`src/rtl/mem_arbiter_if.sv`:
```
// Bundle of the icache, dcache and physical-memory line buses around the arbiter.
// The arbiter sits on the slave modport; the caches and memory model use master.
interface mem_arbiter_if #(
  parameter int LINE_W = 256
);
  logic              icache_pmem_read;
  logic [31:0]       icache_pmem_addr;
  logic [LINE_W-1:0] icache_pmem_rdata;
  logic              icache_pmem_resp;

  logic              dcache_pmem_read;
  logic              dcache_pmem_write;
  logic [31:0]       dcache_pmem_addr;
  logic [LINE_W-1:0] dcache_pmem_wdata;
  logic [LINE_W-1:0] dcache_pmem_rdata;
  logic              dcache_pmem_resp;

  logic              pmem_read;
  logic              pmem_write;
  logic [31:0]       pmem_addr;
  logic [LINE_W-1:0] pmem_wdata;
  logic [LINE_W-1:0] pmem_rdata;
  logic              pmem_resp;

  modport slave (
    input  icache_pmem_read, icache_pmem_addr,
    output icache_pmem_rdata, icache_pmem_resp,
    input  dcache_pmem_read, dcache_pmem_write, dcache_pmem_addr, dcache_pmem_wdata,
    output dcache_pmem_rdata, dcache_pmem_resp,
    output pmem_read, pmem_write, pmem_addr, pmem_wdata,
    input  pmem_rdata, pmem_resp
  );

  modport master (
    output icache_pmem_read, icache_pmem_addr,
    input  icache_pmem_rdata, icache_pmem_resp,
    output dcache_pmem_read, dcache_pmem_write, dcache_pmem_addr, dcache_pmem_wdata,
    input  dcache_pmem_rdata, dcache_pmem_resp,
    input  pmem_read, pmem_write, pmem_addr, pmem_wdata,
    output pmem_rdata, pmem_resp
  );
endinterface

```
`src/rtl/mem_arbiter.sv`:
```
// Two-requester physical-memory arbiter (icache / dcache) with alternating
// priority on contention and a sticky timeout flag for stalled grants.
module mem_arbiter #(
  parameter int LINE_W  = 256,
  parameter int TIMEOUT = 255
) (
  input  logic          clk,
  input  logic          rst,
  mem_arbiter_if.slave  bus,
  output logic          arb_err
);

  localparam int CNT_W = (TIMEOUT < 2) ? 1 : $clog2(TIMEOUT + 1);
  localparam logic [CNT_W-1:0] CNT_MAX = CNT_W'(TIMEOUT);
  localparam logic LAST_I = 1'b0;
  localparam logic LAST_D = 1'b1;

  typedef enum logic [1:0] {
    IDLE,
    GRANT_I,
    GRANT_D
  } state_t;

  state_t           state_reg, state_next;
  logic             last_grant_reg, last_grant_next;
  logic [CNT_W-1:0] cnt_reg, cnt_next;
  logic             arb_err_reg, arb_err_next;

  logic i_req;
  logic d_req;

  assign i_req = bus.icache_pmem_read;
  assign d_req = bus.dcache_pmem_read | bus.dcache_pmem_write;

  // Read data is broadcast; only the resp strobe tells a cache it is valid.
  assign bus.icache_pmem_rdata = bus.pmem_rdata;
  assign bus.dcache_pmem_rdata = bus.pmem_rdata;
  assign arb_err = arb_err_reg;

  always_ff @(posedge clk or negedge rst) begin
    if (!rst) begin
      state_reg      <= IDLE;
      last_grant_reg <= LAST_I;
      cnt_reg        <= '0;
      arb_err_reg    <= 1'b0;
    end else begin
      state_reg      <= state_next;
      last_grant_reg <= last_grant_next;
      cnt_reg        <= cnt_next;
      arb_err_reg    <= arb_err_next;
    end
  end

  always_comb begin
    state_next           = state_reg;
    last_grant_next      = last_grant_reg;
    cnt_next             = cnt_reg;
    arb_err_next         = arb_err_reg;
    bus.pmem_read        = 1'b0;
    bus.pmem_write       = 1'b0;
    bus.pmem_addr        = '0;
    bus.pmem_wdata       = '0;
    bus.icache_pmem_resp = 1'b0;
    bus.dcache_pmem_resp = 1'b0;

    case (state_reg)
      IDLE: begin
        cnt_next = '0;
        // On contention the side that lost last time wins this time.
        if (i_req && d_req) begin
          if (last_grant_reg == LAST_I) begin
            state_next      = GRANT_D;
            last_grant_next = LAST_D;
          end else begin
            state_next      = GRANT_I;
            last_grant_next = LAST_I;
          end
        end else if (i_req) begin
          state_next      = GRANT_I;
          last_grant_next = LAST_I;
        end else if (d_req) begin
          state_next      = GRANT_D;
          last_grant_next = LAST_D;
        end
      end

      GRANT_I: begin
        bus.pmem_read        = bus.icache_pmem_read;
        bus.pmem_addr        = bus.icache_pmem_addr;
        bus.icache_pmem_resp = bus.pmem_resp;
        if (bus.pmem_resp) begin
          state_next = IDLE;
        end else if (cnt_reg != CNT_MAX) begin
          cnt_next = cnt_reg + 1'b1;
        end
      end

      GRANT_D: begin
        bus.pmem_read        = bus.dcache_pmem_read & ~bus.dcache_pmem_write;
        bus.pmem_write       = bus.dcache_pmem_write;
        bus.pmem_addr        = bus.dcache_pmem_addr;
        bus.pmem_wdata       = bus.dcache_pmem_wdata;
        bus.dcache_pmem_resp = bus.pmem_resp;
        if (bus.pmem_resp) begin
          state_next = IDLE;
        end else if (cnt_reg != CNT_MAX) begin
          cnt_next = cnt_reg + 1'b1;
        end
      end

      default: begin
        state_next = IDLE;
      end
    endcase

    // The flag only reports a stall; the grant is never aborted.
    if (state_reg != IDLE && cnt_next == CNT_MAX) begin
      arb_err_next = 1'b1;
    end
  end

endmodule

```
`src/flat_wrapper.sv`:
```
// flat-port wrapper written by rule: the top's interface ports become plain ports
module mem_arbiter_flat 
#(
  parameter int LINE_W  = 256,
  parameter int TIMEOUT = 255
)
  (clk, rst, arb_err, bus_icache_pmem_read, bus_icache_pmem_addr, bus_icache_pmem_rdata, bus_icache_pmem_resp, bus_dcache_pmem_read, bus_dcache_pmem_write, bus_dcache_pmem_addr, bus_dcache_pmem_wdata, bus_dcache_pmem_rdata, bus_dcache_pmem_resp, bus_pmem_read, bus_pmem_write, bus_pmem_addr, bus_pmem_wdata, bus_pmem_rdata, bus_pmem_resp);
  mem_arbiter_if #(.LINE_W(LINE_W)) bus_i ();
  input  logic clk;
  input  logic rst;
  output logic arb_err;
  input wire logic [$bits(bus_i.icache_pmem_read)-1:0] bus_icache_pmem_read;
  input wire logic [$bits(bus_i.icache_pmem_addr)-1:0] bus_icache_pmem_addr;
  output wire logic [$bits(bus_i.icache_pmem_rdata)-1:0] bus_icache_pmem_rdata;
  output wire logic [$bits(bus_i.icache_pmem_resp)-1:0] bus_icache_pmem_resp;
  input wire logic [$bits(bus_i.dcache_pmem_read)-1:0] bus_dcache_pmem_read;
  input wire logic [$bits(bus_i.dcache_pmem_write)-1:0] bus_dcache_pmem_write;
  input wire logic [$bits(bus_i.dcache_pmem_addr)-1:0] bus_dcache_pmem_addr;
  input wire logic [$bits(bus_i.dcache_pmem_wdata)-1:0] bus_dcache_pmem_wdata;
  output wire logic [$bits(bus_i.dcache_pmem_rdata)-1:0] bus_dcache_pmem_rdata;
  output wire logic [$bits(bus_i.dcache_pmem_resp)-1:0] bus_dcache_pmem_resp;
  output wire logic [$bits(bus_i.pmem_read)-1:0] bus_pmem_read;
  output wire logic [$bits(bus_i.pmem_write)-1:0] bus_pmem_write;
  output wire logic [$bits(bus_i.pmem_addr)-1:0] bus_pmem_addr;
  output wire logic [$bits(bus_i.pmem_wdata)-1:0] bus_pmem_wdata;
  input wire logic [$bits(bus_i.pmem_rdata)-1:0] bus_pmem_rdata;
  input wire logic [$bits(bus_i.pmem_resp)-1:0] bus_pmem_resp;
  assign bus_i.icache_pmem_read = bus_icache_pmem_read;
  assign bus_i.icache_pmem_addr = bus_icache_pmem_addr;
  assign bus_icache_pmem_rdata = bus_i.icache_pmem_rdata;
  assign bus_icache_pmem_resp = bus_i.icache_pmem_resp;
  assign bus_i.dcache_pmem_read = bus_dcache_pmem_read;
  assign bus_i.dcache_pmem_write = bus_dcache_pmem_write;
  assign bus_i.dcache_pmem_addr = bus_dcache_pmem_addr;
  assign bus_i.dcache_pmem_wdata = bus_dcache_pmem_wdata;
  assign bus_dcache_pmem_rdata = bus_i.dcache_pmem_rdata;
  assign bus_dcache_pmem_resp = bus_i.dcache_pmem_resp;
  assign bus_pmem_read = bus_i.pmem_read;
  assign bus_pmem_write = bus_i.pmem_write;
  assign bus_pmem_addr = bus_i.pmem_addr;
  assign bus_pmem_wdata = bus_i.pmem_wdata;
  assign bus_i.pmem_rdata = bus_pmem_rdata;
  assign bus_i.pmem_resp = bus_pmem_resp;
  mem_arbiter #(.LINE_W(LINE_W), .TIMEOUT(TIMEOUT)) u_core (.clk(clk), .rst(rst), .bus(bus_i), .arb_err(arb_err));
endmodule
```
`config.mk`:
```
export PLATFORM = asap7
export DESIGN_NAME = mem_arbiter_flat
export DESIGN_NICKNAME = d
export VERILOG_FILES = /design/src/rtl/mem_arbiter_if.sv /design/src/rtl/mem_arbiter.sv /design/src/flat_wrapper.sv
export SDC_FILE = /design/constraint.sdc
export NUM_CORES = 1
export LEC_CHECK = 0
export ABC_AREA = 0
export BUFFER_PORTS_ARGS = -buffer_cell BUFx2_ASAP7_75t_R
export CORE_AREA = 1 1 45.8 46
export CORNER = TC
export CTS_BUF_LIST = BUFx8_ASAP7_75t_R
export DETAILED_ROUTE_END_ITERATION = 10
export DIE_AREA = 0 0 46.8 47
export PLACE_DENSITY = 0.37
export SLEW_MARGIN = 20
export SYNTH_ARGS = -nofsm -noshare
export SYNTH_HDL_FRONTEND = slang
export SYNTH_SLANG_ARGS = --single-unit
```
`constraint.sdc`:
```
# times in ps, capacitances in fF
create_clock -name clk -period 400 [get_ports clk]
set_input_delay 20 -clock clk [delete_from_list [all_inputs] [get_ports clk]]
set_output_delay 20 -clock clk [all_outputs]
set_load 10 [all_outputs]
```
# Yosys cells after proc, flatten, opt, wreduce, memory -nomap -nowiden
# Cells that the tools add are included.
# classes
n_addsub,1
mul,0
div,0
n_lt_le_gt_ge,0
n_eq_ne,6
n_shift,0
muxes,19
bitwise,3
reduce_logical,8
# op_table
op,count
two-way mux 256 bit,1
one-hot mux 32 bit (2 select lines),1
two-way mux 8 bit,2
one-hot mux 8 bit (2 select lines),1
two-way mux 2 bit,5
"adder 8 x 1 -> 8 bit, second input constant",1
"== test 8 bit, second input constant",1
"inequality test 8 bit, second input constant",1
two-way mux 1 bit,7
"inequality test 4 x 2 -> 1 bit, second input constant",1
one-hot mux 2 bit (2 select lines),1
AND reduction 2 bit,2
nonzero test 3 bit,1
"== test 2 x 1 -> 1 bit, second input constant",1
"== test 2 bit, second input constant",1
logical AND 1 bit,2
zero test 2 bit,1
"inequality test 2 x 1 -> 1 bit, second input constant",1
one-hot mux 1 bit (2 select lines),1
nonzero test 2 bit,1
OR reduction 2 bit,1
bitwise AND 1 bit,1
inverter 1 bit,1
OR 1 bit,1
# totals
reg_bits,12
latch_bits,0
ram_bits,0
rom_bits,0
input_bits,582
out_inout_bits,805
elab_cells,41
memories,0

# Depth between registers and ports, before layout
# Gate-level depths: netlist (run 1).
# depth
ltp_word,6
mapped_depth,6

# Worst setup path before layout (run 1)
# Ideal clock, no wire load.
# synth_timing
kind,register -> register
start,register u_core.cnt_reg[2]
end,"register u_core.arb_err_reg, in the netlist u_core.arb_err"
setup_ps,23.8
arrival_ps,275.1
required_ps,376.2
path_slack_ps,101.1
stages_incl_launch_ff,7
path_buffers,1
period_less_slack_ps,298.9
cell_sequence,DFFASRHQNx1 -> BUFx6f -> OR5x1 -> OR4x1 -> AO221x1 -> OR4x1 -> OAI21x1
# synth_between
elab_chain_len,6
word_cells_on_any_way,7
# synth_rtl
element,line,rtl
from (decl),mem_arbiter.sv:26,"logic [CNT_W-1:0] cnt_reg, cnt_next;"
from (signal assigned),mem_arbiter.sv:49,cnt_reg <= cnt_next;
adder 8 x 1 -> 8 bit or inequality test 8 bit (tied branches),--,
two-way mux 8 bit,"mem_arbiter.sv:93, mem_arbiter.sv:106",
two-way mux 8 bit,mem_arbiter.sv:91,if (bus.pmem_resp) begin
one-hot mux 8 bit (2 select lines) *,mem_arbiter.sv:66,case (state_reg)
== test 8 bit *,mem_arbiter.sv:117,if (state_reg != IDLE && cnt_next == CNT_MAX) begin
logical AND 1 bit *,mem_arbiter.sv:117,
to (signal assigned),mem_arbiter.sv:50,arb_err_reg <= arb_err_next;
to (decl),mem_arbiter.sv:27,"logic arb_err_reg, arb_err_next;"
# Mark *: on every way between the ends. The rest lies on a longest branch, timed or not.
# A chain may end at the register's enable or synchronous reset.

# Worst setup path after layout (run 1)
# layout_timing
start,register u_core.state_reg[0]
end,output port bus_pmem_wdata[236]
# layout_between
elab_chain_len,2
# layout_rtl
element,line,rtl
from (decl),mem_arbiter.sv:24,"state_t state_reg, state_next;"
from (signal assigned),mem_arbiter.sv:47,state_reg <= state_next;
== test 2 bit,mem_arbiter.sv:66,
two-way mux 256 bit,mem_arbiter.sv:66,
to (decl),flat_wrapper.sv:25,output wire logic [$bits(bus_i.pmem_wdata)-1:0] bus_pmem_wdata;
# Every way passes these cells.

==> summary.txt, run 1 <==
Run status
  • Status: completed

Placement
  • Detail Placement HPWL: 15700 um
  • IO buf count: 618
  • Placer Congestion: 0.601

Critical path
  • Most numerous cell on the critical path: BUFx3
  • CP max stage delay: 69 ps
  • Crit path launch type: flip-flop
  • Critical path type: reg -> out
  • CP max FO: 43
  • Critical path buffers and inverters: 3
  • Critical path required time: 380 ps
  • Critical Path AT: 348 ps
  • Kind of cell adding the most delay to the critical path: buffers and inverters
  • CP Capture Type: output port
  • Cell breakdown of the critical path: BUFx3, BUFx3, AND3x1, BUFx2
  • Slowest cell on the critical path: DFFASRHQNx1

Routing
  • Via count: 9510
  • M3 WL: 3930 um
  • Routed length on M2: 2920 um
  • DRC: 0
  • DRT Wirelength: 16400 um
  • Vias per cell: 6.55
  • M4 wire len: 4820 um
  • ANT nets after route: 0
  • Drt first pass iters: 4
  • Starting DRT DRC Count: 371
  • Avg WL per Cell: 11.3 um

Synth
  • Register area share after synthesis: 0.0561
  • Synth cell types: 27
  • Synth Register Bits: 12
  • Post-synth design cell area: 81.1 um2
  • Synthesized netlist cell count: 961
  • Synth Warn #: 1
  • Mean post-synth cell area: 0.0844 um2

Timing
  • Slew HR: 0.341
  • Period utilization: 0.919
  • Final Hold Viols: 0
  • # setup viols final: 0
  • Final clock skew: 1.44 ps
  • Worst-margin pin slew: 211 ps
  • Fmax: 2720 MHz
  • Setup TNS: 0 ps
  • Fin. max-slew vios: 0
  • RSZ-0062 raised after global routing: false
  • Final Critical Period: 368 ps

Clock tree
  • CTS max path bufs: 2
  • # clock sinks: 12
  • Clock latency at the later pin of the worst-skew pair: 45 ps
  • Post-CTS Resized: 0
  • Clock tree from TritonCTS: done
  • Num CTS Buffers: 3
  • H-tree depth: 1
  • Worst-path clk slew: 13 ps
  • Clk root buf: BUFx8

Global routing
  • Grt M3 use: 0.0888
  • Top Usage Layer GRT: M4
  • GRT Util Overall: 0.0853
  • Vias in the first global route: 8723
  • M2 Track Usage GR: 0.0813
  • Global-route wire length before repair: 18200 um
  • Remaining Overflow, GRT: 0
  • Largest net degree at the start of global routing: 89
  • M4 usage: 0.140

Power
  • Power per Cell Area: 23100 nW/um2
  • Total power: 0.00230 W
  • Peak supply drop: 2990 uV
  • Leakage: 83.8 nW

Cells and area
  • Max FFs per register: 8
  • Share of layout cells above drive strength 1: 0.643
  • Area Growth Syn to Fin: 22.8%
  • Nets: 1620
  • Fill cells: 7405
  • # diodes: 0

Die
  • Die area: 2200 um2
  • Die height: 47 um
  • Top Ports: 1387
  • Core area: 2010 um2
  • Initial Utilization: 0.0404
  • Row count: 166
  • Die Wd: 46.8 um

Job
  • MaxCap Viol Count: 0

Min path
  • Worst Hold Class: in -> async
==> cells in the mapped netlist <==
master | instances | share of area
NOR2x1 | 7 | 0.0076
AO22x1 | 32 | 0.052
OAI22x1 | 3 | 0.0054
AND5x1 | 2 | 0.0029
NOR3x1 | 1 | 0.0020
BUFx4f | 1 | 0.0014
OAI21x1 | 2 | 0.0029
AOI21x1 | 3 | 0.0043
AO221x1 | 3 | 0.0054
XNOR2x2 | 1 | 0.0020
BUFx2 | 578 | 0.52
TIEHIx1 | 1 | 0.00054
AO32x1 | 2 | 0.0029
AND3x1 | 262 | 0.28
OA211x2 | 1 | 0.0014
OR5x1 | 1 | 0.0014
OA21x2 | 5 | 0.0063
OR4x1 | 5 | 0.0063
DFFASRHQNx1 | 12 | 0.056
INVx1 | 13 | 0.0070
MAJx2 | 1 | 0.0016
BUFx6f | 2 | 0.0036
OR3x1 | 4 | 0.0043
NAND2x1 | 3 | 0.0032
AO21x1 | 4 | 0.0043
AND2x2 | 7 | 0.0076
OR2x2 | 5 | 0.0054
==> final timing paths <==
check,cells after the start,startpoint,to,slack (ps)
setup / recovery,4,u_core.state_reg[0]$_DFFE_PN0P_,bus_pmem_wdata[236],32
hold / removal,2,rst,u_core.arb_err$_DFFE_PN0P_,4
setup reg to reg,5,u_core.cnt_reg[2]$_DFF_PN0_,u_core.arb_err$_DFFE_PN0P_,79
hold reg to reg,1,u_core.arb_err$_DFFE_PN0P_,u_core.arb_err$_DFFE_PN0P_,56
max in group asynchronous,2,rst,u_core.cnt_reg[2]$_DFF_PN0_,382
min in group clk,3,bus_icache_pmem_read,u_core.last_grant_reg$_DFFE_PN0P_,11
==> logic make-up (layout without fill, tap and decap cells) <==
| group | after synthesis | count (layout) | synth area share |
|---|---|---|---|
| other | 1 | 12 | 0.000539 |
| AND/OR/NAND/NOR | 297 | 297 | 0.323 |
| adder cells (fa/ha/maj) | 1 | 1 | 0.00162 |
| flip-flops | 12 | 12 | 0.0561 |
| buffers and inverters | 594 | 659 | 0.532 |
| XOR/XNOR | 1 | 1 | 0.00198 |
| AO/OA/AOI/OAI | 55 | 55 | 0.0847 |
==> cell type report <==
cell class / count / area (um2) / area share
Clock buffer: 4 / 0.700 / 0.00703
Inverter: 13 / 0.612 / 0.00615
Multi-Input combinational cell: 354 / 33.4 / 0.335
Sequential cell: 12 / 4.55 / 0.0457
Tap cell: 416 / 12.1 / 0.122
Tie cell: 12 / 0.525 / 0.00527
Timing Repair Buffer: 642 / 47.7 / 0.479
==> per-stage QoR <==
step                hold slack [ps]  cells  setup slack (ps)  cell area, um2    util
CTS                            2.35   1450              20.1            99.3  0.0495
finish                         4.15   1453              32.3            99.6  0.0496
floorplan                     -1.16    972               101            81.6       -
global placement               33.0   1445              75.6            98.5  0.0491
global route                   8.62   1453              12.1            99.6  0.0496
detailed placement             32.9   1445              70.4            98.5  0.0491
==> layer usage <==
metal | share of wire | vias to the layer above
M4 | 0.29 | 1176
M1 | - | 2815
M7 | 0.0026 | -
M3 | 0.24 | 1160
M2 | 0.18 | 4125
M5 | 0.26 | 206
M6 | 0.026 | 28
==> power breakdown <==
group	total, W	switching (W)	internal (W)	leakage (nW)
sequential	0.0000483	0.0000117	0.0000366	1.87
clock	0.0000472	0.0000136	0.0000337	0.955
combinational	0.00220	0.00166	0.000541	81.0
total	0.00230	0.00168	0.000612	83.8
==> placed cells by master (no fill, tap or decap), types with 7 or more instances in the layout <==
cell	n
NOR2x1	7
BUFx2	619
AND2x2	7
TIEHIx1	12
AO22x1	32
AND3x1	262
BUFx6f	9
BUFx3	14
DFFASRHQNx1	12
INVx1	12
==> repair_timing <==
action | 4_1_cts | 5_1_grt
setup endpoints to repair | 0 | 6
hold buffers | 1 | 0
setup buffers | 0 | 3
endpoints found under the hold margin | 12 | 0
Note: power is estimated with default switching activity, not from simulation.
==> run 2, diff against run 1 <==
--- a/config.mk
+++ b/config.mk
@@ -7,12 +7,14 @@
 export LEC_CHECK = 0
 export ABC_AREA = 0
 export BUFFER_PORTS_ARGS = -buffer_cell BUFx2_ASAP7_75t_R
-export CORE_AREA = 1 1 45.8 46
+export CELL_PAD_IN_SITES_DETAIL_PLACEMENT = 0
+export CELL_PAD_IN_SITES_GLOBAL_PLACEMENT = 1
+export CORE_AREA = 1 1 45.9 46.1
 export CORNER = TC
 export CTS_BUF_LIST = BUFx8_ASAP7_75t_R
 export DETAILED_ROUTE_END_ITERATION = 10
-export DIE_AREA = 0 0 46.8 47
-export PLACE_DENSITY = 0.37
+export DIE_AREA = 0 0 46.9 47.1
+export PLACE_DENSITY = 0.46
 export SLEW_MARGIN = 20
 export SYNTH_ARGS = -nofsm -noshare
 export SYNTH_HDL_FRONTEND = slang
==> run 2 against run 1 <==
Compared with the run above:
- via count is 2.2% higher
- core utilization hardly changed
- die area is 0.43% higher
- total power is 0.55% higher
- largest power group unchanged
- largest cell class unchanged
- clock power is 2% higher
- critical path depth stayed put
==> summary.txt, run 2 (synthesis results as in run 1) <==
Run status
  • Status: completed

Clock tree
  • Num CTS Buffers: 3
  • CTS max path bufs: 2
  • # clock sinks: 12
  • Worst-path clk slew: 13 ps
  • Clock tree from TritonCTS: done
  • Clk root buf: BUFx8
  • H-tree depth: 1
  • Clock latency at the later pin of the worst-skew pair: 46 ps

Power
  • Peak supply drop: 3230 uV
  • NetSw: 0.00169 W
  • Switch share: 0.732
  • Power per Cell Area: 23000 nW/um2
  • Clock share of power: 0.021
  • Leakage: 85.1 nW
  • Sequential share of power: 0.022
  • Gate power share: 0.957
  • Int Power: 0.000620 W

Die
  • Core area: 2010 um2
  • Row count: 166
  • Die height: 47.1 um
  • Die Wd: 46.9 um
  • Die area: 2210 um2
  • Initial Utilization: 0.0403
  • Top Ports: 1387

Critical path
  • CP max FO: 78
  • Critical path type: reg -> out
  • FF-to-FF setup slack: 75 ps
  • Worst R2R Start: u_core.cnt_reg[2]$_DFF_PN0_
  • CP max stage delay: 71 ps
  • Reg-to-Reg End: u_core.arb_err$_DFFE_PN0P_
  • Slowest cell on the critical path: DFFASRHQNx1
  • Critical Path AT: 336 ps
  • Cell breakdown of the critical path: BUFx10, BUFx10, AND3x1, BUFx2
  • Critical path required time: 380 ps
  • CP Capture Type: output port
  • Crit path launch type: flip-flop
  • Most numerous cell on the critical path: BUFx10
  • Register-to-Register Path Depth: 5

Placement
  • IO buf count: 618
  • # placed instances: 1447
  • Placer Congestion: 0.598
  • Detail Placement HPWL: 15600 um

Global routing
  • Global-route wire length before repair: 17800 um
  • GRT Util Overall: 0.0835
  • Remaining Overflow, GRT: 0
  • Largest net degree at the start of global routing: 79
  • Vias in the first global route: 8757

Routing
  • Avg WL per Cell: 11.1 um
  • DRT Wirelength: 16200 um
  • Via count: 9717
  • DRC: 0
  • Vias per cell: 6.67
  • ANT nets after route: 0
  • Starting DRT DRC Count: 229
  • Drt first pass iters: 4

Min path
  • Worst Hold Class: in -> async

Timing
  • Setup TNS: 0 ps
  • Final Hold Viols: 0
  • # setup viols final: 0
  • RSZ-0062 raised after global routing: false
  • Final Critical Period: 356 ps
  • Period utilization: 0.889
  • Fin. max-slew vios: 0
  • Worst-margin pin slew: 169 ps
  • Final clock skew: 1.46 ps
  • Fmax: 2810 MHz
  • Slew HR: 0.473

Cells and area
  • # diodes: 0
  • Post-layout util: 0.0498
  • Share of layout cells above drive strength 1: 0.645
  • Nets: 1624
  • Commonest cells after routing, fill and taps aside: BUFx2 (621), AND3x1 (262), AO22x1 (32)
  • Area Growth Syn to Fin: 23.5%
  • Commonest non-fill, non-tap cell in the layout: BUFx2
  • Final Instance Count excl. Fillers: 1457
  • Max FFs per register: 8

Job
  • MaxCap Viol Count: 0
## run 2: final cells by class
type / instances / area, um2
Fill cell: 7455 / 1910
Timing Repair Buffer: 646 / 48.3
Multi-Input combinational cell: 354 / 33.4
Tap cell: 416 / 12.1
Sequential cell: 12 / 4.55
Clock buffer: 4 / 0.700
Inverter: 13 / 0.612
Tie cell: 12 / 0.525
## run 2: critical path, delay by kind of cell, from the launching register on
kind / cells / cell delay [ps]
flip-flops: 1 / 71
AND/OR/NAND/NOR: 1 / 48
buffers and inverters: 3 / 111
## run 2: how the worst max path moves through the flow
stage	start	endpoint	slack [ps]
2_1_floorplan	u_core.cnt_reg[2]$_DFF_PN0_	u_core.arb_err$_DFFE_PN0P_	101
3_3_place_gp	u_core.cnt_reg[2]$_DFF_PN0_	u_core.arb_err$_DFFE_PN0P_	74
3_5_place_dp	u_core.state_reg[0]$_DFFE_PN0P_	bus_pmem_wdata[74]	71
4_1_cts	u_core.state_reg[0]$_DFFE_PN0P_	bus_pmem_wdata[74]	19
5_1_grt	u_core.state_reg[1]$_DFFE_PN0P_	bus_pmem_wdata[74]	37
6_report	u_core.state_reg[0]$_DFFE_PN0P_	bus_pmem_wdata[63]	44
## run 2: what timing repair did
action,CTS,global route
hold endpoints to repair,12,0
endpoints found under the setup margin,0,33
hold buffers,3,0
gates resized for setup,0,0
setup buffers,0,3
## run 2: power groups by stage
stage          clock network (W)  logic [W]  registers, W
6_report               0.0000480    0.00221     0.0000507
5_1_grt                0.0000495    0.00230     0.0000517
4_1_cts                0.0000479    0.00225     0.0000544
3_5_place_dp                   0    0.00225     0.0000550
3_3_place_gp                   0    0.00225     0.0000546
2_1_floorplan                  0    0.00199     0.0000416
## run 2: routing by layer
metal / routed length [um] / up-vias / share of wire / global-route usage
M7: 56 / - / 0.0035 / 0.00237
M1: - / 2823 / - / -
M5: 3990 / 214 / 0.25 / 0.119
M4: 5060 / 1220 / 0.31 / 0.147
M2: 2920 / 4210 / 0.18 / 0.0798
M6: 290 / 44 / 0.018 / 0.0140
M3: 3850 / 1206 / 0.24 / 0.0871
## run 2: per-stage QoR
stage | setup WS (ps) | cell area, um2 | total power (W) | hold WS [ps]
after floorplan | 101 | 81.6 | 0.00203 | -1.16
after global placement | 74.2 | 99.0 | 0.00230 | 31.2
final | 44.5 | 100 | 0.00231 | 12.8
after global routing | 36.9 | 100 | 0.00240 | 13.0
after detailed placement | 70.8 | 99.0 | 0.00230 | 31.1
after CTS | 19.1 | 99.9 | 0.00235 | 10.3
==> run 3, diff against run 2 <==
--- a/config.mk
+++ b/config.mk
@@ -15,6 +15,7 @@
 export DETAILED_ROUTE_END_ITERATION = 10
 export DIE_AREA = 0 0 46.9 47.1
 export PLACE_DENSITY = 0.46
+export REMOVE_ABC_BUFFERS = 1
 export SLEW_MARGIN = 20
 export SYNTH_ARGS = -nofsm -noshare
 export SYNTH_HDL_FRONTEND = slang
==> run 3 against run 2 <==
Compared with the run above:
- clock power barely moved
- largest cell class unchanged
- via count rose by 13%
- sequential share of layout area hardly changed
- critical path depth stayed put
- combinational power decreased by 5%
- wire length is 43% higher
==> summary.txt, run 3 (synthesis results as in run 1) <==
Cells and area
  • FF/Latch Area: 4.55 um2
  • Max FFs per register: 8
  • Fill cells: 7349
  • Nets: 1616
  • Post-layout util: 0.0493
  • Area of the multi-input gates: 33.4 um2
  • # diodes: 0
  • Commonest non-fill, non-tap cell in the layout: BUFx2
  • Area Growth Syn to Fin: 22.4%
  • Share of layout cells above drive strength 1: 0.642
  • Commonest cells after routing, fill and taps aside: BUFx2 (621), AND3x1 (262), AO22x1 (32)

Power
  • Power per Cell Area: 22300 nW/um2
  • Peak supply drop: 4070 uV
  • Leakage: 83.5 nW

Die
  • Core area: 2010 um2
  • Die Wd: 46.9 um
  • Top Ports: 1387
  • Die area: 2210 um2
  • Row count: 166
  • Die height: 47.1 um
  • Initial Utilization: 0.0403

Clock tree
  • CTS max path bufs: 2
  • Clock tree from TritonCTS: done
  • Clk root buf: BUFx8
  • Clock latency at the later pin of the worst-skew pair: 46 ps
  • Worst-path clk slew: 13 ps
  • H-tree depth: 1
  • # clock sinks: 12
  • Num CTS Buffers: 3

Min path
  • Worst Hold Class: in -> reg

Routing
  • Avg WL per Cell: 16.0 um
  • DRT Wirelength: 23100 um
  • Via count: 10900
  • M3 WL: 3930 um
  • Vias per cell: 7.55
  • Starting DRT DRC Count: 330
  • DRC: 0
  • Drt first pass iters: 5
  • ANT nets after route: 0
  • Routed length on M2: 3240 um
  • M4 wire len: 6640 um

Critical path
  • Critical path buffers and inverters: 3
  • CP Capture Type: output port
  • Critical path required time: 380 ps
  • Kind of cell adding the most delay to the critical path: buffers and inverters
  • Cell breakdown of the critical path: BUFx6f, BUFx10, AND3x1, BUFx2
  • CP max stage delay: 89 ps
  • CP max FO: 63
  • Slowest cell on the critical path: DFFASRHQNx1
  • Critical Path AT: 358 ps
  • Crit path launch type: flip-flop
  • Critical path type: reg -> out

Job
  • MaxCap Viol Count: 0

Placement
  • Detail Placement HPWL: 21500 um
  • Placer Congestion: 0.674
  • IO buf count: 618

Global routing
  • GRT Util Overall: 0.120
  • Remaining Overflow, GRT: 0
  • Vias in the first global route: 9000
  • Global-route wire length before repair: 25000 um
  • Largest net degree at the start of global routing: 70

Timing
  • Final Critical Period: 378 ps
  • Slew HR: 0.283
  • Final Hold Viols: 0
  • Final clock skew: 1.82 ps
  • Fin. max-slew vios: 0
  • Worst-margin pin slew: 229 ps
  • # setup viols final: 0
  • Hold WS: 13.2 ps
  • Fmax: 2650 MHz
  • Period utilization: 0.944
  • RSZ-0062 raised after global routing: false

Run status
  • Status: completed
## run 3: changes by cell type in the layout (fill, tap and decap cells not counted), sizes merged
cell | before | now
BUF | 650 | 642
## run 3: where the power goes
part           switching, W  internal (W)  total (W)
registers         0.0000148     0.0000366  0.0000514
logic               0.00158      0.000531    0.00211
clock network     0.0000141     0.0000337  0.0000478
total               0.00161      0.000601    0.00221
## run 3: what timing repair did
action | in CTS | in global routing
setup endpoints to repair | 0 | 0
gates resized for setup | 0 | 0
setup buffers | 0 | 0
hold endpoints to repair | 12 | 0
hold buffers | 3 | 0
## run 3: stage by stage
step	area, um2	power [W]	worst slack [ps]	std cells	setup TNS [ps]
after floorplan	39.0	0.00103	-675	391	-158190
after global placement	98.3	0.00221	65.9	1442	0
after detailed placement	98.3	0.00220	71.3	1442	0
after CTS	99.2	0.00225	17.5	1449	0
after global routing	99.2	0.00229	11.1	1449	0
final	99.2	0.00221	22.5	1449	0
## run 3: final cells by class
cell class,instances,area share
Tap cell,416,0.122
Inverter,13,0.00617
Sequential cell,12,0.0458
Timing Repair Buffer,638,0.477
Clock buffer,4,0.00705
Tie cell,12,0.00529
Multi-Input combinational cell,354,0.336
## run 3: routing by layer
metal | vias to the layer above | track usage | part of all wire
M7 | - | 0.0285 | 0.030
M6 | 85 | 0.118 | 0.10
M5 | 446 | 0.193 | 0.27
M4 | 1368 | 0.193 | 0.29
M3 | 1797 | 0.0873 | 0.17
M2 | 4435 | 0.0867 | 0.14
M1 | 2807 | - | -
## run 3: final timing paths
kind / from / to / slack (ps) / cells past startpoint
setup / recovery: u_core.state_reg[0]$_DFFE_PN0P_ / bus_pmem_wdata[245] / 22 / 4
hold / removal: bus_icache_pmem_read / u_core.last_grant_reg$_DFFE_PN0P_ / 13 / 3
setup reg to reg: u_core.cnt_reg[1]$_DFF_PN0_ / u_core.arb_err$_DFFE_PN0P_ / 86 / 5
hold reg to reg: u_core.arb_err$_DFFE_PN0P_ / u_core.arb_err$_DFFE_PN0P_ / 64 / 1
max in group asynchronous: rst / u_core.cnt_reg[7]$_DFF_PN0_ / 331 / 4
min in group asynchronous: rst / u_core.state_reg[1]$_DFFE_PN0P_ / 20 / 3
## run 3: worst register-to-register path, stage by stage (launching register included)
cell	delay (ps)
DFFASRHQNx1	82
OR5x1	68
OR4x1	55
AO221x1	36
OR4x1	41
OAI21x1	13
